File: src/rtl/uc_stack_pkg.sv
// Shared opcode encodings, FSM states and ALU constants for the control unit.
// Latency: n/a (constants and types only).
// Backpressure: n/a.
package uc_pkg;

  // Low nibble of the opcode selects the non-ALU instruction class;
  // opcode[3]=0 marks an ALU instruction.
  localparam logic [3:0] OPC_LDI  = 4'b1000;
  localparam logic [3:0] OPC_JMP  = 4'b1001;
  localparam logic [3:0] OPC_JZ   = 4'b1010;
  localparam logic [3:0] OPC_JNZ  = 4'b1011;
  localparam logic [3:0] OPC_CALL = 4'b1100;
  localparam logic [3:0] OPC_RET  = 4'b1101;
  // HALT is the only fully decoded opcode; other xx1111 codes are NOPs.
  localparam logic [5:0] OPC_HALT = 6'b111111;

  localparam logic [2:0] OP_NONE = 3'b000;

  typedef enum logic [1:0] {
    RUN  = 2'd0,
    HALT = 2'd1,
    ERR  = 2'd2
  } state_t;

  // True for ALU-class opcodes.
  function automatic logic is_alu(input logic [5:0] opc);
    return ~opc[3];
  endfunction

endpackage

File: src/rtl/uc_stack_if.sv
// Instruction-side inputs and datapath control outputs of the control unit.
// Latency: n/a (wiring only).
// Backpressure: none; every signal is valid every cycle.
interface uc_stack_if #(
  parameter int ADDR_W = 10
);
  logic              z;
  logic [5:0]        opcode;
  logic [ADDR_W-1:0] pc_in;
  logic              s_inc;
  logic              s_ret;
  logic              pc_we;
  logic              s_inm;
  logic              we3;
  logic [2:0]        op;
  logic [ADDR_W-1:0] ret_addr;
  logic              fin;
  logic              stack_ovf;
  logic              stack_unf;

  // Instruction memory / datapath side.
  modport master (
    output z, opcode, pc_in,
    input  s_inc, s_ret, pc_we, s_inm, we3, op, ret_addr, fin, stack_ovf, stack_unf
  );

  // Control unit side.
  modport slave (
    input  z, opcode, pc_in,
    output s_inc, s_ret, pc_we, s_inm, we3, op, ret_addr, fin, stack_ovf, stack_unf
  );
endinterface

File: src/rtl/uc_stack_ret_stack.sv
// Return-address LIFO: push/pop at the clock edge, top shown combinationally.
// Latency: push/pop visible on top the cycle after the edge; top is 0 when empty.
// Backpressure: none; push when full and pop when empty are ignored.
module ret_stack #(
  parameter int ADDR_W      = 10,
  parameter int STACK_DEPTH = 4
) (
  input  logic              clk,
  input  logic              rst_n,
  input  logic              push,
  input  logic              pop,
  input  logic [ADDR_W-1:0] din,
  output logic [ADDR_W-1:0] top,
  output logic              full,
  output logic              empty
);

  localparam int SP_W = $clog2(STACK_DEPTH) + 1;
  localparam logic [SP_W-1:0] SP_ONE  = 1;
  localparam logic [SP_W-2:0] IDX_ONE = 1;

  logic [SP_W-1:0]   sp;
  logic [SP_W-2:0]   top_idx;
  logic [ADDR_W-1:0] mem [STACK_DEPTH];

  assign full    = (sp == SP_W'(STACK_DEPTH));
  assign empty   = (sp == '0);
  assign top_idx = sp[SP_W-2:0] - IDX_ONE;
  assign top     = empty ? '0 : mem[top_idx];

  // Stack pointer: only the pointer is reset, entries are left stale.
  always_ff @(posedge clk or negedge rst_n) begin
    if (!rst_n) begin
      sp <= '0;
    end else if (push && !full) begin
      sp <= sp + SP_ONE;
    end else if (pop && !empty) begin
      sp <= sp - SP_ONE;
    end
  end

  // Entry storage: write at the current pointer on a successful push.
  always_ff @(posedge clk) begin
    if (push && !full) begin
      mem[sp[SP_W-2:0]] <= din;
    end
  end

endmodule

File: src/rtl/uc_stack.sv
// Control unit: opcode decode, registered zero flag, CALL/RET stack, run/halt/error FSM.
// Latency: decode is combinational (0 cycles); flag, stack and state update at the next edge.
// Backpressure: none; one instruction per cycle, HALT/ERR stop the PC until reset.
module uc_stack
  import uc_pkg::*;
#(
  parameter int ADDR_W      = 10,
  parameter int STACK_DEPTH = 4
) (
  input  logic     clk,
  input  logic     reset,
  uc_stack_if.slave bus
);

  localparam logic [ADDR_W-1:0] PC_ONE = 1;

  state_t            state, state_nxt;
  logic              zflag;
  logic              ovf_q, unf_q;
  logic              z_load, ovf_set, unf_set;
  logic              push, pop;
  logic              stk_full, stk_empty;
  logic [ADDR_W-1:0] stk_top;

  logic              s_inc, s_ret, pc_we, s_inm, we3, fin;
  logic [2:0]        op;

  ret_stack #(
    .ADDR_W      (ADDR_W),
    .STACK_DEPTH (STACK_DEPTH)
  ) u_ret_stack (
    .clk   (clk),
    .rst_n (reset),
    .push  (push),
    .pop   (pop),
    .din   (bus.pc_in + PC_ONE),
    .top   (stk_top),
    .full  (stk_full),
    .empty (stk_empty)
  );

  // State, zero flag and sticky stack-error flags.
  always_ff @(posedge clk or negedge reset) begin
    if (!reset) begin
      state <= RUN;
      zflag <= 1'b0;
      ovf_q <= 1'b0;
      unf_q <= 1'b0;
    end else begin
      state <= state_nxt;
      if (z_load)  zflag <= bus.z;
      if (ovf_set) ovf_q <= 1'b1;
      if (unf_set) unf_q <= 1'b1;
    end
  end

  // Decode and next state; everything is forced low while reset is held.
  always_comb begin
    s_inc     = 1'b0;
    s_ret     = 1'b0;
    pc_we     = 1'b0;
    s_inm     = 1'b0;
    we3       = 1'b0;
    op        = OP_NONE;
    fin       = 1'b0;
    push      = 1'b0;
    pop       = 1'b0;
    z_load    = 1'b0;
    ovf_set   = 1'b0;
    unf_set   = 1'b0;
    state_nxt = state;
    case (state)
      RUN: begin
        pc_we = 1'b1;
        if (is_alu(bus.opcode)) begin
          we3    = 1'b1;
          op     = bus.opcode[2:0];
          s_inc  = 1'b1;
          z_load = 1'b1;
        end else begin
          case (bus.opcode[3:0])
            OPC_LDI: begin
              we3   = 1'b1;
              s_inm = 1'b1;
              s_inc = 1'b1;
            end
            OPC_JMP: s_inc = 1'b0;
            OPC_JZ:  s_inc = ~zflag;
            OPC_JNZ: s_inc = zflag;
            OPC_CALL: begin
              if (stk_full) begin
                pc_we     = 1'b0;
                ovf_set   = 1'b1;
                state_nxt = ERR;
              end else begin
                push = 1'b1;
              end
            end
            OPC_RET: begin
              if (stk_empty) begin
                pc_we     = 1'b0;
                unf_set   = 1'b1;
                state_nxt = ERR;
              end else begin
                s_ret = 1'b1;
                pop   = 1'b1;
              end
            end
            4'b1111: begin
              if (bus.opcode == OPC_HALT) begin
                fin       = 1'b1;
                pc_we     = 1'b0;
                state_nxt = HALT;
              end else begin
                s_inc = 1'b1;
              end
            end
            default: s_inc = 1'b1;
          endcase
        end
      end
      HALT, ERR: fin = 1'b1;
      default:   state_nxt = RUN;
    endcase
    if (!reset) begin
      s_inc   = 1'b0;
      s_ret   = 1'b0;
      pc_we   = 1'b0;
      s_inm   = 1'b0;
      we3     = 1'b0;
      op      = OP_NONE;
      fin     = 1'b0;
      push    = 1'b0;
      pop     = 1'b0;
      z_load  = 1'b0;
      ovf_set = 1'b0;
      unf_set = 1'b0;
    end
  end

  assign bus.s_inc     = s_inc;
  assign bus.s_ret     = s_ret;
  assign bus.pc_we     = pc_we;
  assign bus.s_inm     = s_inm;
  assign bus.we3       = we3;
  assign bus.op        = op;
  assign bus.fin       = fin;
  assign bus.ret_addr  = reset ? stk_top : '0;
  assign bus.stack_ovf = ovf_q;
  assign bus.stack_unf = unf_q;

endmodule

File: src/flat_wrapper.sv
// flat-port wrapper written by rule: the top's interface ports become plain ports
module uc_stack_flat import uc_pkg::*;
#(
  parameter int ADDR_W      = 10,
  parameter int STACK_DEPTH = 4
)
  (clk, reset, bus_z, bus_opcode, bus_pc_in, bus_s_inc, bus_s_ret, bus_pc_we, bus_s_inm, bus_we3, bus_op, bus_ret_addr, bus_fin, bus_stack_ovf, bus_stack_unf);
  uc_stack_if #(.ADDR_W(ADDR_W)) bus_i ();
  input  logic clk;
  input  logic reset;
  input wire logic [$bits(bus_i.z)-1:0] bus_z;
  input wire logic [$bits(bus_i.opcode)-1:0] bus_opcode;
  input wire logic [$bits(bus_i.pc_in)-1:0] bus_pc_in;
  output wire logic [$bits(bus_i.s_inc)-1:0] bus_s_inc;
  output wire logic [$bits(bus_i.s_ret)-1:0] bus_s_ret;
  output wire logic [$bits(bus_i.pc_we)-1:0] bus_pc_we;
  output wire logic [$bits(bus_i.s_inm)-1:0] bus_s_inm;
  output wire logic [$bits(bus_i.we3)-1:0] bus_we3;
  output wire logic [$bits(bus_i.op)-1:0] bus_op;
  output wire logic [$bits(bus_i.ret_addr)-1:0] bus_ret_addr;
  output wire logic [$bits(bus_i.fin)-1:0] bus_fin;
  output wire logic [$bits(bus_i.stack_ovf)-1:0] bus_stack_ovf;
  output wire logic [$bits(bus_i.stack_unf)-1:0] bus_stack_unf;
  assign bus_i.z = bus_z;
  assign bus_i.opcode = bus_opcode;
  assign bus_i.pc_in = bus_pc_in;
  assign bus_s_inc = bus_i.s_inc;
  assign bus_s_ret = bus_i.s_ret;
  assign bus_pc_we = bus_i.pc_we;
  assign bus_s_inm = bus_i.s_inm;
  assign bus_we3 = bus_i.we3;
  assign bus_op = bus_i.op;
  assign bus_ret_addr = bus_i.ret_addr;
  assign bus_fin = bus_i.fin;
  assign bus_stack_ovf = bus_i.stack_ovf;
  assign bus_stack_unf = bus_i.stack_unf;
  uc_stack #(.ADDR_W(ADDR_W), .STACK_DEPTH(STACK_DEPTH)) u_core (.clk(clk), .reset(reset), .bus(bus_i));
endmodule
File: config.mk
export PLATFORM = asap7
export DESIGN_NAME = uc_stack_flat
export DESIGN_NICKNAME = d
export VERILOG_FILES = /design/src/rtl/uc_stack_pkg.sv /design/src/rtl/uc_stack_if.sv /design/src/rtl/uc_stack_ret_stack.sv /design/src/rtl/uc_stack.sv /design/src/flat_wrapper.sv
export SDC_FILE = /design/constraint.sdc
export NUM_CORES = 1
export LEC_CHECK = 0
export BUFFER_PORTS_ARGS = -buffer_cell BUFx4_ASAP7_75t_R
export CORE_UTILIZATION = 63
export CORNER = BC
export DETAILED_ROUTE_END_ITERATION = 8
export PLACE_DENSITY_LB_ADDON = 0.15
export SETUP_SLACK_MARGIN = 15.0
export SYNTH_ARGS = -nofsm -noshare
export SYNTH_HDL_FRONTEND = slang
export SYNTH_SLANG_ARGS = --single-unit
File: constraint.sdc
# times in ps, capacitances in fF
create_clock -name clk -period 410 [get_ports clk]
set_input_delay 61.5 -clock clk [delete_from_list [all_inputs] [get_ports clk]]
set_output_delay 61.5 -clock clk [all_outputs]
set_load 2 [all_outputs]
After elaboration in Yosys (flattened, before gate mapping)
Memories as Yosys holds them, arrays and structs flattened. Cells that the tools add are included.

Register bits: 8. Latch bits: 0. Memory bits (writable): 40. Bits in read-only memories: 0. Bits of input ports: 19. Output and inout port bits: 21. Word-level logic and storage cells: 97. Memories: 1.

$add $sub $neg: 4. Multiply operators: 0. Divide/modulo/power cells: 0. $lt $le $gt $ge: 0. Equal/unequal tests: 16. Shifts and indexed selects: 0. Muxes and demuxes: 59. Bitwise gates (word level): 2. Reductions and logical operators: 10.

Memories: u_core.u_ret_stack.mem (words 4, width 10, rd ports 1, clocked after memory_dff 0, write ports 1, RTL line uc_stack_ret_stack.sv:24) `logic [ADDR_W-1:0] mem [STACK_DEPTH];`.

Operator list (number): 1-bit two-way mux (43); 4-bit equality test (second input constant) (7); 10-bit two-way mux (2); 3-bit two-way mux (5); 10-bit by 1-bit adder with 10-bit output (second input constant) (1); 2-bit two-way mux (4); 6-bit equality test (second input constant) (1); 3-bit inequality test (second input constant) (2); 2-bit case mux with 3 select lines (1); 6-bit AND reduction (1); 4-bit by 3-bit inequality test with 1-bit output (second input constant) (1); 1-bit case mux with 4 select lines (1); 2-bit case mux with 2 select lines (1); 3-bit by 1-bit adder with 3-bit output (second input constant) (1); 3-bit equality test (second input constant) (1); 3-bit zero test (1); 3-bit by 2-bit inequality test with 1-bit output (second input constant) (1); 1-bit case mux with 3 select lines (1); 3-bit OR reduction (1); 3-bit by 1-bit subtractor with 3-bit output (second input constant) (1); 2-bit by 1-bit equality test with 1-bit output (second input constant) (1); 2-bit equality test (second input constant) (1); 1-bit logical AND (2); 1-bit zero test (2); 7 further kinds (8).

Longest topological paths before layout
Gate-level depths: netlist of the first run.

Word-level depth: 9. Depth in mapped cells: 7. Depth with buffers taken out: 4.

Cells and area by module
From an unflattened synthesis of the first run, not the netlist that was laid out.

Cells, all modules: 352. Area total of the unflattened synthesis: 42.880 µm².

Modules (own cells, without submodules): ret_stack (times used 1, cells each 264, area an instance 32.266 µm², sequential area each 12.801 µm²); uc_stack (times used 1, cells each 88, area an instance 10.614 µm², sequential area each 1.895 µm²).

Worst setup path before layout of the first run
No wires, ideal clock.

Path type: input to output. Start point: input port bus_opcode[2]. End point: output port bus_fin. Arrival: 161.6 ps. Required time: 348.5 ps. Slack: 186.9 ps. Stages on the path: 5. Path buffers: 1. Cells stage by stage: BUFx4 > AND4x2 > AND3x1 > OR3x1 > OA211x2.

Cells in the longest elaborated chain, start to end: 6. Elaborated cells on any way between the ends: 7. Those cells by class: eq/ne (2); mux (5).

Ends and longest elaborated chain: start: declaration (RTL line flat_wrapper.sv:12) `input wire logic [$bits(bus_i.opcode)-1:0] bus_opcode;`; 6-bit equality test (RTL line uc_stack.sv:110) `if (bus.opcode == OPC_HALT) begin`; 1-bit two-way mux (RTL line uc_stack.sv:110); 1-bit two-way mux * (RTL line uc_stack.sv:81) `case (bus.opcode[3:0])`; 1-bit two-way mux * (RTL line uc_stack.sv:75) `if (is_alu(bus.opcode)) begin`; 1-bit case mux with 2 select lines * (RTL line uc_stack.sv:72) `case (state)`; 1-bit two-way mux * (RTL line uc_stack.sv:125) `if (!reset) begin`; end: declaration (RTL line flat_wrapper.sv:21) `output wire logic [$bits(bus_i.fin)-1:0] bus_fin;`.

Mark *: on every way between the ends. The rest lies on a longest branch, timed or not.

Worst setup path after layout of the first run
Start point: register u_core.u_ret_stack.sp[1]. End point: output port bus_ret_addr[5].

Cells in the longest elaborated chain, start to end: 4. Elaborated cells on any way between the ends: 5. Those cells by class: add/sub (1); mux (2); reduce/logical (1); memory (1).

Ends and longest elaborated chain: start: declaration (RTL line uc_stack_ret_stack.sv:22) `logic [SP_W-1:0] sp;`; start signal: assignment (RTL line uc_stack_ret_stack.sv:36) `sp <= sp + SP_ONE;`; start signal: assignment (RTL line uc_stack_ret_stack.sv:38) `sp <= sp - SP_ONE;`; 2-bit by 1-bit subtractor with 2-bit output (RTL line uc_stack_ret_stack.sv:28) `assign top_idx = sp[SP_W-2:0] - IDX_ONE;`; memory read 4 x 10 bit; 10-bit two-way mux * (RTL line uc_stack_ret_stack.sv:29) `assign top = empty ? '0 : mem[top_idx];`; 10-bit two-way mux * (RTL line uc_stack.sv:148) `assign bus.ret_addr = reset ? stk_top : '0;`; end: declaration (RTL line flat_wrapper.sv:20) `output wire logic [$bits(bus_i.ret_addr)-1:0] bus_ret_addr;`.

Marked as above.

==> impl_metrics.prom, run 1 <==
# TYPE chip_impl_metric gauge
chip_impl_metric{name="leakagePower",unit="nW"} 32.3
chip_impl_metric{name="design.die.area",unit="um2"} 99.6
chip_impl_metric{name="route.final.wire_length",unit="um"} 678
chip_impl_metric{name="ctsResizeCount",unit=""} 0
chip_impl_metric{name="fillers",unit=""} 347
chip_impl_metric{name="finalHoldViolCount",unit=""} 0
chip_impl_metric{name="stdcell_count",unit=""} 404
chip_impl_metric{name="floorplan.die.width",unit="um"} 9.98
chip_impl_metric{name="cts.clk_slew.worst_paths",unit="ps"} 32
chip_impl_metric{name="route.detailed.wl_per_inst",unit="um"} 1.68
chip_impl_metric{name="finalWeightedCongestion",unit=""} 0.557
chip_impl_metric{name="total_instance_count_after_detailed_placement",unit=""} 396
chip_impl_info{name="mostFrequentLayoutCells",value="NAND2x1, OA21x2, DFFHQNx1, BUFx4, INVx1"} 1
chip_impl_metric{name="post_route_worst_hold_slack",unit="ps"} 15.9
chip_impl_metric{name="syn_area_per_cell",unit="um2"} 0.129
chip_impl_metric{name="overall_via_count_from_detail_route",unit=""} 2744
chip_impl_metric{name="num_rows",unit=""} 29
chip_impl_metric{name="grt_util_all_layers",unit="%"} 8.58
chip_impl_metric{name="powerDensity",unit="nW/um2"} 6550
chip_impl_metric{name="core_region_area",unit="um2"} 62.2
chip_impl_info{name="critPathLaunchType",value="flip-flop"} 1
chip_impl_info{name="largest_area_contributor_in_the_synthesized_netlist",value="DFFHQNx1"} 1
chip_impl_info{name="outcome",value="complete, no violations"} 1
chip_impl_metric{name="fin_util",unit="%"} 72.2
chip_impl_metric{name="post-route-worst-setup-slack",unit="ps"} 86.7
chip_impl_metric{name="totalNegativeSetupSlack",unit="ps"} 0
chip_impl_metric{name="floorplan.initialDensity",unit="%"} 64.6
chip_impl_metric{name="worst_ir_drop_vdd",unit="mV"} 2.01
chip_impl_metric{name="tightest_slew",unit="ps"} 140
chip_impl_metric{name="cts_hold_repair.buffers",unit=""} 0
chip_impl_metric{name="syn-cell-area",unit="um2"} 40.1
chip_impl_metric{name="maxCapViolCount",unit=""} 0
chip_impl_metric{name="post-dp-hpwl",unit="um"} 476
chip_impl_info{name="timing.setup.critical_path_class",value="reg -> out"} 1
chip_impl_metric{name="cts_htree_levels",unit=""} 2
chip_impl_metric{name="cts_buffers",unit=""} 5
chip_impl_metric{name="timing.critical_path.fanout_max",unit=""} 22
chip_impl_metric{name="final_net_count",unit=""} 364
chip_impl_info{name="rsz_0062_raised_after_global_routing",value="false"} 1
chip_impl_metric{name="synth_warnings",unit=""} 1
chip_impl_metric{name="crit_arrival",unit="ps"} 262
chip_impl_metric{name="power.total",unit="mW"} 0.294
chip_impl_metric{name="yosys.area.top_type_share",unit="%"} 29.1
chip_impl_metric{name="syn_inst",unit=""} 312
chip_impl_metric{name="max_freq",unit="GHz"} 3.09
chip_impl_metric{name="floorplan.io_pins",unit=""} 40
chip_impl_metric{name="dr_wl_m4",unit="um"} 65
chip_impl_metric{name="die_h",unit="um"} 9.98
chip_impl_metric{name="first_pass_iters",unit=""} 4
chip_impl_metric{name="cts.repair_timing.setup_buffer_count",unit=""} 0
chip_impl_metric{name="fin_crit",unit="ps"} 323
chip_impl_metric{name="timing.final.max_slew_violations",unit=""} 0
chip_impl_metric{name="n_antenna_cell",unit=""} 0
chip_impl_info{name="cells_taking_the_most_area_after_synthesis",value="DFFHQNx1, OA21x2, NAND2x1"} 1
chip_impl_info{name="clk_root_buffer_cell",value="BUFx2"} 1
chip_impl_metric{name="via_count_of_the_first_global_routing_pass",unit=""} 2505
chip_impl_metric{name="largest_net_degree_at_the_start_of_global_routing",unit=""} 29
chip_impl_metric{name="worst_skew_pair.late_latency",unit="ps"} 42
chip_impl_metric{name="m3WireLength",unit="um"} 317
chip_impl_metric{name="max-slew-margin-rel",unit="%"} 56.3
chip_impl_metric{name="grt_overflow",unit=""} 0
chip_impl_metric{name="initialDrtViolationCount",unit=""} 48
chip_impl_metric{name="drt.antenna.violating_nets",unit=""} 0
chip_impl_metric{name="worstPathRequired",unit="ps"} 349
chip_impl_info{name="clock_tree_from_tritoncts",value="built"} 1
chip_impl_info{name="layout_commonest_cell",value="NAND2x1"} 1
chip_impl_metric{name="clock_skew",unit="ps"} 3.83
chip_impl_metric{name="clk_path_buf_depth",unit=""} 2
chip_impl_metric{name="place_worst_setup_slack",unit="ps"} 139
chip_impl_metric{name="synth-seq-area-share",unit="%"} 36.6
chip_impl_metric{name="grt_first_pass_wirelength",unit="mm"} 1.11
chip_impl_metric{name="drc",unit=""} 0
chip_impl_info{name="cp-end-kind",value="output pin"} 1
chip_impl_metric{name="drt-m2-wl",unit="um"} 267
chip_impl_metric{name="final_min_period_over_clock_period",unit="%"} 78.9
chip_impl_metric{name="portBuffers",unit=""} 39
chip_impl_metric{name="post-route-cell-area",unit="um2"} 44.9
chip_impl_metric{name="yosys_register_bits",unit=""} 48
chip_impl_metric{name="final_layout_size_suffix_gt1_share",unit="%"} 47.4
chip_impl_info{name="worstHoldPathType",value="in -> async"} 1
chip_impl_metric{name="place_area",unit="um2"} 44.1
chip_impl_metric{name="clock_sink_count",unit=""} 48
chip_impl_metric{name="finalSetupViolations",unit=""} 0
chip_impl_metric{name="syn2layout_area_growth",unit="%"} 11.8
chip_impl_metric{name="post_synth_num_cell_types",unit=""} 37
chip_impl_metric{name="vias_per_cell",unit=""} 6.79
metal layers:
metal,vias up,part of all wire [%],track usage [%]
M6,0,0,0
M1,1099,-,-
M2,1451,39,20.4
M7,-,0,0
M5,2,4.0,2.40
M4,37,9.6,2.59
M3,155,47,16.5
registers in the layout (all words and copies together), names as in the netlist:
register	count
u_core.u_ret_stack.sp	3
u_core.bus.stack_ovf	1
u_core.u_ret_stack.mem	40
u_core.zflag	1
u_core.state	2
u_core.bus.stack_unf	1
worst max-delay path, stage by stage, from the launching register on:
cell	delay (ps)
DFFASRHQNx1	100
NAND3x1	45
AND2x2	34
OA21x2	20
BUFx4	18
worst paths after layout:
| check | startpoint | endpoint | slack (ps) | cells after the start |
|---|---|---|---|---|
| max | u_core.u_ret_stack.sp[1] | bus_ret_addr[5] | 87 | 4 |
| min | reset | u_core.u_ret_stack.sp[2] | 16 | 1 |
| max reg2reg | u_core.u_ret_stack.sp[1] | u_core.u_ret_stack.mem[3][3] | 154 | 3 |
| min reg2reg | u_core.bus.stack_ovf | u_core.bus.stack_ovf | 38 | 1 |
| max in group asynchronous | reset | u_core.u_ret_stack.sp[0] | 379 | 1 |
| min in group clk | u_core.bus.stack_ovf | u_core.bus.stack_ovf | 38 | 1 |
where the power goes:
part,internal [mW],switching [mW]
sequential,0.166,0
combinational,0.0172,0.0155
clock,0.0378,0.0575
total,0.221,0.0730
area by class of cell:
cell class | instances | area, um2 | area share (%)
multi-input cells | 208 | 21.7 | 48.4
flip-flops and latches | 48 | 14.7 | 32.7
repair buffers | 41 | 4.21 | 9.39
well taps | 58 | 1.69 | 3.77
inverters | 33 | 1.44 | 3.22
clock buffers | 7 | 0.671 | 1.49
tie cells | 8 | 0.350 | 0.780
clock inverters | 1 | 0.0729 | 0.162
Yosys cell counts, drive strengths merged:
cell / instances
DFFHQN: 40
AO221: 2
BUF: 22
AOI21: 2
OR4: 1
NAND2: 57
OR3: 8
AND4: 6
NOR2: 4
AND5: 3
OAI21: 2
AO21: 5
TIEHI: 1
OA211: 23
XNOR2: 3
XOR2: 8
OR5: 2
NAND3: 2
AO22: 1
DFFASRHQN: 8
INV: 33
OA21: 53
AND2: 6
OR2: 12
AND3: 8
kinds of logic (layout without fill, tap and decap cells):
group | after synthesis | in the layout | synth area share (%)
xor gates and xnor gates | 11 | 11 | 4.40
AOI/OAI and AO/OA | 88 | 88 | 23.5
DFF | 48 | 48 | 36.6
buffers and inverters | 55 | 82 | 9.12
and+or+nand+nor | 109 | 109 | 26.3
other | 1 | 8 | 0.109
No activity file was read; power rests on OpenSTA's default activity.
==> inputs of run 2 (changes only) <==
--- a/config.mk
+++ b/config.mk
@@ -6,7 +6,7 @@
 export NUM_CORES = 1
 export LEC_CHECK = 0
 export BUFFER_PORTS_ARGS = -buffer_cell BUFx4_ASAP7_75t_R
-export CORE_UTILIZATION = 63
+export CORE_UTILIZATION = 53
 export CORNER = BC
 export DETAILED_ROUTE_END_ITERATION = 8
 export PLACE_DENSITY_LB_ADDON = 0.15
==> constraint.sdc (replaced) <==
# times in ps, capacitances in fF
create_clock -name clk -period 280 [get_ports clk]
set_input_delay 42 -clock clk [delete_from_list [all_inputs] [get_ports clk]]
set_output_delay 42 -clock clk [all_outputs]
set_load 2 [all_outputs]
==> run 2 against run 1 <==
Effect of this change: combinational power grew 48%; non-clock buffer count grew 4; first-iteration DRC count grew 44%; critical path depth grew 1; register-to-register slack lost 90 ps; final area grew 0.65%; count of clock-buffer cells in the layout shrank 1; global-route usage shrank 0.68 points; worst setup slack lost 63 ps; wire length grew 4.9%; die area grew 15%; total power grew 40%; critical path type unchanged.
==> impl_metrics.prom, run 2 (synthesized netlist as in run 1, its figures left out) <==
# TYPE chip_impl_metric gauge
chip_impl_metric{name="design.die.area",unit="um2"} 115
chip_impl_metric{name="floorplan.io_pins",unit=""} 40
chip_impl_metric{name="timing.critical_path.fanout_max",unit=""} 21
chip_impl_info{name="worstHoldPathType",value="in -> async"} 1
chip_impl_metric{name="largest_net_degree_at_the_start_of_global_routing",unit=""} 29
chip_impl_metric{name="clk_path_buf_depth",unit=""} 2
chip_impl_metric{name="cts_buffers",unit=""} 5
chip_impl_metric{name="total_instance_count_after_detailed_placement",unit=""} 403
chip_impl_info{name="rsz_0062_raised_after_global_routing",value="false"} 1
chip_impl_metric{name="maxCapViolCount",unit=""} 0
chip_impl_info{name="timing.setup.critical_path_class",value="reg -> out"} 1
chip_impl_metric{name="cts_htree_levels",unit=""} 2
chip_impl_metric{name="cpPeakStageDelay",unit="ps"} 47
chip_impl_metric{name="route.final.wire_length",unit="um"} 711
chip_impl_info{name="critPathSlowestCell",value="DFFASRHQNx1"} 1
chip_impl_metric{name="leakagePower",unit="nW"} 32.6
chip_impl_info{name="outcome",value="complete, no violations"} 1
chip_impl_metric{name="n_antenna_cell",unit=""} 0
chip_impl_metric{name="tightest_slew",unit="ps"} 74.9
chip_impl_metric{name="fin_crit",unit="ps"} 257
chip_impl_metric{name="final_net_count",unit=""} 368
chip_impl_metric{name="syn2layout_area_growth",unit="%"} 12.5
chip_impl_info{name="layout_commonest_cell",value="NAND2x1"} 1
chip_impl_metric{name="totalNegativeSetupSlack",unit="ps"} 0
chip_impl_metric{name="final_min_period_over_clock_period",unit="%"} 91.7
chip_impl_metric{name="max_freq",unit="GHz"} 3.90
chip_impl_info{name="cp_cell_sequence",value="BUFx3, NAND3x1, AND2x4, OA21x2, BUFx4"} 1
chip_impl_metric{name="crit_arrival",unit="ps"} 215
chip_impl_metric{name="via_count_of_the_first_global_routing_pass",unit=""} 2552
chip_impl_info{name="critPathLaunchType",value="flip-flop"} 1
chip_impl_metric{name="clock_skew",unit="ps"} 3.71
chip_impl_metric{name="floorplan.die.width",unit="um"} 10.7
chip_impl_info{name="mostFrequentLayoutCells",value="NAND2x1, OA21x2, DFFHQNx1, BUFx4, INVx1"} 1
chip_impl_metric{name="flip_flop_count_of_the_largest_register_all_copies_and_words_added",unit=""} 40
chip_impl_metric{name="post-dp-hpwl",unit="um"} 500
chip_impl_metric{name="stdcell_count",unit=""} 411
chip_impl_metric{name="powerDensity",unit="nW/um2"} 9140
chip_impl_metric{name="grt_first_pass_wirelength",unit="mm"} 1.15
chip_impl_metric{name="final_layout_size_suffix_gt1_share",unit="%"} 47.9
chip_impl_metric{name="drt.antenna.violating_nets",unit=""} 0
chip_impl_metric{name="finalHoldViolCount",unit=""} 0
chip_impl_metric{name="floorplan.initialDensity",unit="%"} 55.5
chip_impl_metric{name="r2r_slack",unit="ps"} 64
chip_impl_metric{name="worstPathRequired",unit="ps"} 238
chip_impl_info{name="clk_root_buffer_cell",value="BUFx2"} 1
chip_impl_metric{name="finalSetupViolations",unit=""} 0
chip_impl_metric{name="grt_overflow",unit=""} 0
chip_impl_metric{name="drc",unit=""} 0
chip_impl_metric{name="timing.final.max_slew_violations",unit=""} 0
chip_impl_metric{name="first_pass_iters",unit=""} 4
chip_impl_metric{name="overall_via_count_from_detail_route",unit=""} 2748
chip_impl_metric{name="initialDrtViolationCount",unit=""} 69
chip_impl_metric{name="cts.repair_timing.setup_buffer_count",unit=""} 0
chip_impl_metric{name="num_rows",unit=""} 31
chip_impl_metric{name="portBuffers",unit=""} 39
chip_impl_metric{name="core_region_area",unit="um2"} 72.3
chip_impl_metric{name="die_h",unit="um"} 10.7
chip_impl_metric{name="worst_skew_pair.late_latency",unit="ps"} 41
chip_impl_metric{name="worst_ir_drop_vdd",unit="mV"} 2.59
chip_impl_metric{name="finalWeightedCongestion",unit=""} 0.535
chip_impl_metric{name="grt_util_all_layers",unit="%"} 7.90
chip_impl_info{name="cp-end-kind",value="output pin"} 1
chip_impl_metric{name="fillers",unit=""} 403
chip_impl_metric{name="max-slew-margin-rel",unit="%"} 76.6
chip_impl_metric{name="route.detailed.wl_per_inst",unit="um"} 1.73
chip_impl_metric{name="cts.clk_slew.worst_paths",unit="ps"} 31
chip_impl_info{name="clock_tree_from_tritoncts",value="built"} 1
chip_impl_metric{name="clock_sink_count",unit=""} 48
chip_impl_metric{name="vias_per_cell",unit=""} 6.69
-- run 2: per-layer routing --
| metal | routed length [um] | track usage [%] |
|---|---|---|
| M2 | 310 | 18.6 |
| M3 | 326 | 15.3 |
| M4 | 43 | 2.34 |
| M5 | 29 | 2.18 |
| M6 | 0 | 0 |
| M7 | 0 | 0 |
-- run 2: final cells by class --
type                            instances  area, um2  area share, %
Clock buffer                            6      0.481           1.07
Clock inverter                          1      0.102          0.226
Inverter                               33       1.44           3.20
Multi-Input combinational cell        208       21.8           48.3
Sequential cell                        48       14.7           32.5
Tap cell                               62       1.81           4.00
Tie cell                                8      0.350          0.775
Timing Repair Buffer                   45       4.49           9.94
-- run 2: path summary, 6_finish.rpt --
kind,cells after the start,startpoint,to
max,5,u_core.u_ret_stack.sp[1],bus_ret_addr[6]
min,2,reset,u_core.state[1]
max reg2reg,5,u_core.u_ret_stack.sp[1],u_core.u_ret_stack.mem[1][2]
min reg2reg,1,u_core.bus.stack_ovf,u_core.bus.stack_ovf
max in group asynchronous,2,reset,u_core.u_ret_stack.sp[1]
min in group clk,3,bus_pc_in[0],u_core.u_ret_stack.mem[1][0]
-- run 2: repair_timing --
| action | CTS | global route |
|---|---|---|
| hold buffers | 1 | 0 |
| resized for setup | 0 | 1 |
| endpoints found under the hold margin | 8 | 0 |
| setup endpoints to repair | 0 | 10 |
-- run 2: critical path: cells and delay by family, from the launching register on --
family	cells	cell delay [ps]
AO/OA/AOI/OAI	1	18
AND/OR/NAND/NOR	2	55
buffers and inverters	2	47
flip-flops	1	47
-- run 2: stage by stage --
step                      instance area (um2)  hold WS (ps)  setup slack (ps)  power (mW)  utilization [%]
after CTS                                45.1          7.03              18.6       0.414             62.4
after global routing                     45.2          6.35              16.9       0.423             62.5
final                                    45.2          7.49              23.3       0.413             62.5
after detailed placement                 44.5          38.1              64.5       0.301             61.5
after global placement                   44.5          38.4              64.2       0.301             61.5
after floorplan                          40.4          25.1              81.1       0.282                -
-- run 2: where the power goes --
part / leakage, nW / internal (mW) / switching, mW
clock network: 0.386 / 0.0363 / 0.0846
logic: 26.0 / 0.0256 / 0.0229
registers: 6.27 / 0.243 / 0
total: 32.6 / 0.305 / 0.108
==> inputs of run 3 (changes only) <==
--- a/config.mk
+++ b/config.mk
@@ -6,10 +6,12 @@
 export NUM_CORES = 1
 export LEC_CHECK = 0
 export BUFFER_PORTS_ARGS = -buffer_cell BUFx4_ASAP7_75t_R
+export CAP_MARGIN = 20
 export CORE_UTILIZATION = 53
 export CORNER = BC
 export DETAILED_ROUTE_END_ITERATION = 8
 export PLACE_DENSITY_LB_ADDON = 0.15
+export REMOVE_ABC_BUFFERS = 1
 export SETUP_SLACK_MARGIN = 15.0
 export SYNTH_ARGS = -nofsm -noshare
 export SYNTH_HDL_FRONTEND = slang
==> run 3 against run 2 <==
Effect of this change: sequential share of layout area is essentially flat; final cell count grew 0.24%; wire length shrank 4.5%; clock skew grew 1.1 ps; worst hold slack lost 1.7 ps; maximum frequency shrank 0.21%; count of clock-buffer cells in the layout grew 1; worst setup slack lost 0.54 ps; critical path type unchanged.
==> impl_metrics.prom, run 3 (synthesized netlist as in run 1, its figures left out) <==
# TYPE chip_impl_metric gauge
chip_impl_metric{name="place_area",unit="um2"} 44.5
chip_impl_metric{name="final_min_period_over_clock_period",unit="%"} 91.9
chip_impl_metric{name="powerDensity",unit="nW/um2"} 9150
chip_impl_metric{name="p_clk_share",unit="%"} 29.5
chip_impl_metric{name="num_rows",unit=""} 31
chip_impl_metric{name="clk_path_buf_depth",unit=""} 2
chip_impl_metric{name="die_h",unit="um"} 10.7
chip_impl_metric{name="post-route-cell-area",unit="um2"} 45.2
chip_impl_info{name="critPathLaunchType",value="flip-flop"} 1
chip_impl_metric{name="timing.final.max_slew_violations",unit=""} 0
chip_impl_metric{name="area.sequential",unit="um2"} 14.7
chip_impl_metric{name="vias_per_cell",unit=""} 6.56
chip_impl_info{name="rsz_0062_raised_after_global_routing",value="false"} 1
chip_impl_metric{name="drt.antenna.violating_nets",unit=""} 0
chip_impl_metric{name="seq_power_share",unit="%"} 58.8
chip_impl_metric{name="portBuffers",unit=""} 39
chip_impl_info{name="mostFrequentLayoutCells",value="NAND2x1, OA21x2, DFFHQNx1, BUFx4, INVx1"} 1
chip_impl_metric{name="finalSetupViolations",unit=""} 0
chip_impl_metric{name="cts.clk_slew.worst_paths",unit="ps"} 34
chip_impl_metric{name="stdcell_count",unit=""} 412
chip_impl_metric{name="worst_ir_drop_vdd",unit="mV"} 2.96
chip_impl_metric{name="max-slew-margin-rel",unit="%"} 75.0
chip_impl_metric{name="final_net_count",unit=""} 368
chip_impl_metric{name="core_region_area",unit="um2"} 72.3
chip_impl_info{name="cp-end-kind",value="output pin"} 1
chip_impl_metric{name="flip_flop_count_of_the_largest_register_all_copies_and_words_added",unit=""} 40
chip_impl_metric{name="route.detailed.wl_per_inst",unit="um"} 1.65
chip_impl_metric{name="drc",unit=""} 0
chip_impl_metric{name="design.die.area",unit="um2"} 115
chip_impl_metric{name="via_count_of_the_first_global_routing_pass",unit=""} 2526
chip_impl_metric{name="tightest_slew",unit="ps"} 79.9
chip_impl_metric{name="timing.critical_path.fanout_max",unit=""} 36
chip_impl_metric{name="leakagePower",unit="nW"} 32.6
chip_impl_metric{name="grt_overflow",unit=""} 0
chip_impl_metric{name="syn2layout_area_growth",unit="%"} 12.6
chip_impl_metric{name="largest_net_degree_at_the_start_of_global_routing",unit=""} 37
chip_impl_metric{name="floorplan.io_pins",unit=""} 40
chip_impl_metric{name="finalWeightedCongestion",unit=""} 0.527
chip_impl_metric{name="maxCapViolCount",unit=""} 0
chip_impl_metric{name="fin_crit",unit="ps"} 257
chip_impl_metric{name="overall_via_count_from_detail_route",unit=""} 2702
chip_impl_metric{name="worstPathRequired",unit="ps"} 238
chip_impl_metric{name="worst_skew_pair.late_latency",unit="ps"} 43
chip_impl_info{name="outcome",value="complete, no violations"} 1
chip_impl_metric{name="n_antenna_cell",unit=""} 0
chip_impl_info{name="clock_tree_from_tritoncts",value="built"} 1
chip_impl_metric{name="clock_sink_count",unit=""} 48
chip_impl_metric{name="cts.repair_timing.setup_buffer_count",unit=""} 0
chip_impl_metric{name="max_freq",unit="GHz"} 3.89
chip_impl_metric{name="net-switching-power",unit="mW"} 0.108
chip_impl_metric{name="fillers",unit=""} 417
chip_impl_metric{name="intPower",unit="mW"} 0.306
chip_impl_metric{name="first_pass_iters",unit=""} 3
chip_impl_metric{name="multi_input_comb_area",unit="um2"} 21.8
chip_impl_info{name="clk_root_buffer_cell",value="BUFx2"} 1
chip_impl_metric{name="final_layout_size_suffix_gt1_share",unit="%"} 48.0
chip_impl_metric{name="initialDrtViolationCount",unit=""} 30
chip_impl_metric{name="floorplan.die.width",unit="um"} 10.7
chip_impl_metric{name="total_instance_count_after_detailed_placement",unit=""} 403
chip_impl_metric{name="cpPeakStageDelay",unit="ps"} 51
chip_impl_info{name="critPathSlowestCell",value="DFFASRHQNx1"} 1
chip_impl_info{name="worstHoldPathType",value="in -> async"} 1
chip_impl_metric{name="cts_htree_levels",unit=""} 2
chip_impl_metric{name="sw_frac_of_total",unit="%"} 26.1
chip_impl_metric{name="crit_arrival",unit="ps"} 215
chip_impl_metric{name="route.final.wire_length",unit="um"} 679
chip_impl_metric{name="cts_buffers",unit=""} 5
chip_impl_metric{name="grt_first_pass_wirelength",unit="mm"} 1.13
chip_impl_metric{name="clock_skew",unit="ps"} 4.83
chip_impl_metric{name="fin_util",unit="%"} 62.5
chip_impl_metric{name="post-dp-hpwl",unit="um"} 469
chip_impl_metric{name="grt_util_all_layers",unit="%"} 7.68
chip_impl_info{name="cp_cell_sequence",value="BUFx3, NAND2x1, OA211x2, OA21x2, BUFx4"} 1
chip_impl_metric{name="share_comb_of_total_power",unit="%"} 11.7
chip_impl_metric{name="floorplan.initialDensity",unit="%"} 55.5
chip_impl_info{name="timing.setup.critical_path_class",value="reg -> out"} 1
chip_impl_info{name="layout_commonest_cell",value="NAND2x1"} 1
chip_impl_metric{name="finalHoldViolCount",unit=""} 0
-- run 3: changes by cell type in the layout (fill, tap and decap cells not counted) --
cell,change
BUFx2,+2
BUFx4f,-1
-- run 3: final cells by class --
type,instances,area share [%]
Clock buffer,7,1.13
Clock inverter,1,0.226
Inverter,33,3.19
Multi-Input combinational cell,208,48.2
Sequential cell,48,32.5
Tap cell,62,4.00
Tie cell,8,0.774
Timing Repair Buffer,45,9.94
-- run 3: worst paths after layout --
kind / start / end / slack (ps) / cells after the start
max reg2reg: u_core.state[1] / u_core.u_ret_stack.sp[1] / 70 / 4
min reg2reg: u_core.bus.stack_ovf / u_core.bus.stack_ovf / 38 / 1
max in group asynchronous: reset / u_core.bus.stack_ovf / 256 / 2
min: reset / u_core.state[0] / 6 / 2
min in group clk: bus_pc_in[0] / u_core.u_ret_stack.mem[1][0] / 20 / 3
max: u_core.u_ret_stack.sp[1] / bus_ret_addr[0] / 23 / 5
-- run 3: through the flow --
| step | setup TNS [ps] | power (mW) | worst slack [ps] | hold WS [ps] |
|---|---|---|---|---|
| floorplan | -369 | 0.277 | -11.6 | 25.1 |
| global placement | 0 | 0.301 | 72.0 | 37.1 |
| detailed placement | 0 | 0.301 | 70.9 | 37.7 |
| CTS | 0 | 0.415 | 20.5 | 6.68 |
| global route | 0 | 0.422 | 16.3 | 6.70 |
| finish | 0 | 0.413 | 22.8 | 5.74 |
-- run 3: power by group through the flow --
stage | combinational, mW | clock [mW] | sequential (mW)
6_report | 0.0483 | 0.122 | 0.243
5_1_grt | 0.0505 | 0.129 | 0.243
4_1_cts | 0.0484 | 0.124 | 0.243
3_5_place_dp | 0.0480 | 0 | 0.253
3_3_place_gp | 0.0479 | 0 | 0.253
2_1_floorplan | 0.0240 | 0 | 0.253
-- run 3: worst max-delay path, delay by kind of cell, from the launching register on --
kind | cells | cell delay (ps)
flops | 1 | 51
simple gates | 1 | 20
compound gates | 2 | 38
buf+inv | 2 | 57
-- run 3: per-layer routing --
metal	share of wire, %	up-vias	wire (um)	global-route usage [%]
M7	0	-	0	0
M6	0	0	0	0
M5	3.7	0	25	2.48
M4	7.5	33	51	2.13
M3	48	116	324	14.8
M2	41	1446	278	18.0
M1	-	1107	-	-
-- run 3: timing repair --
action,4_1_cts,5_1_grt
hold endpoints to repair,8,0
gates resized for setup,0,1
setup endpoints to repair,0,6
hold buffers,1,0
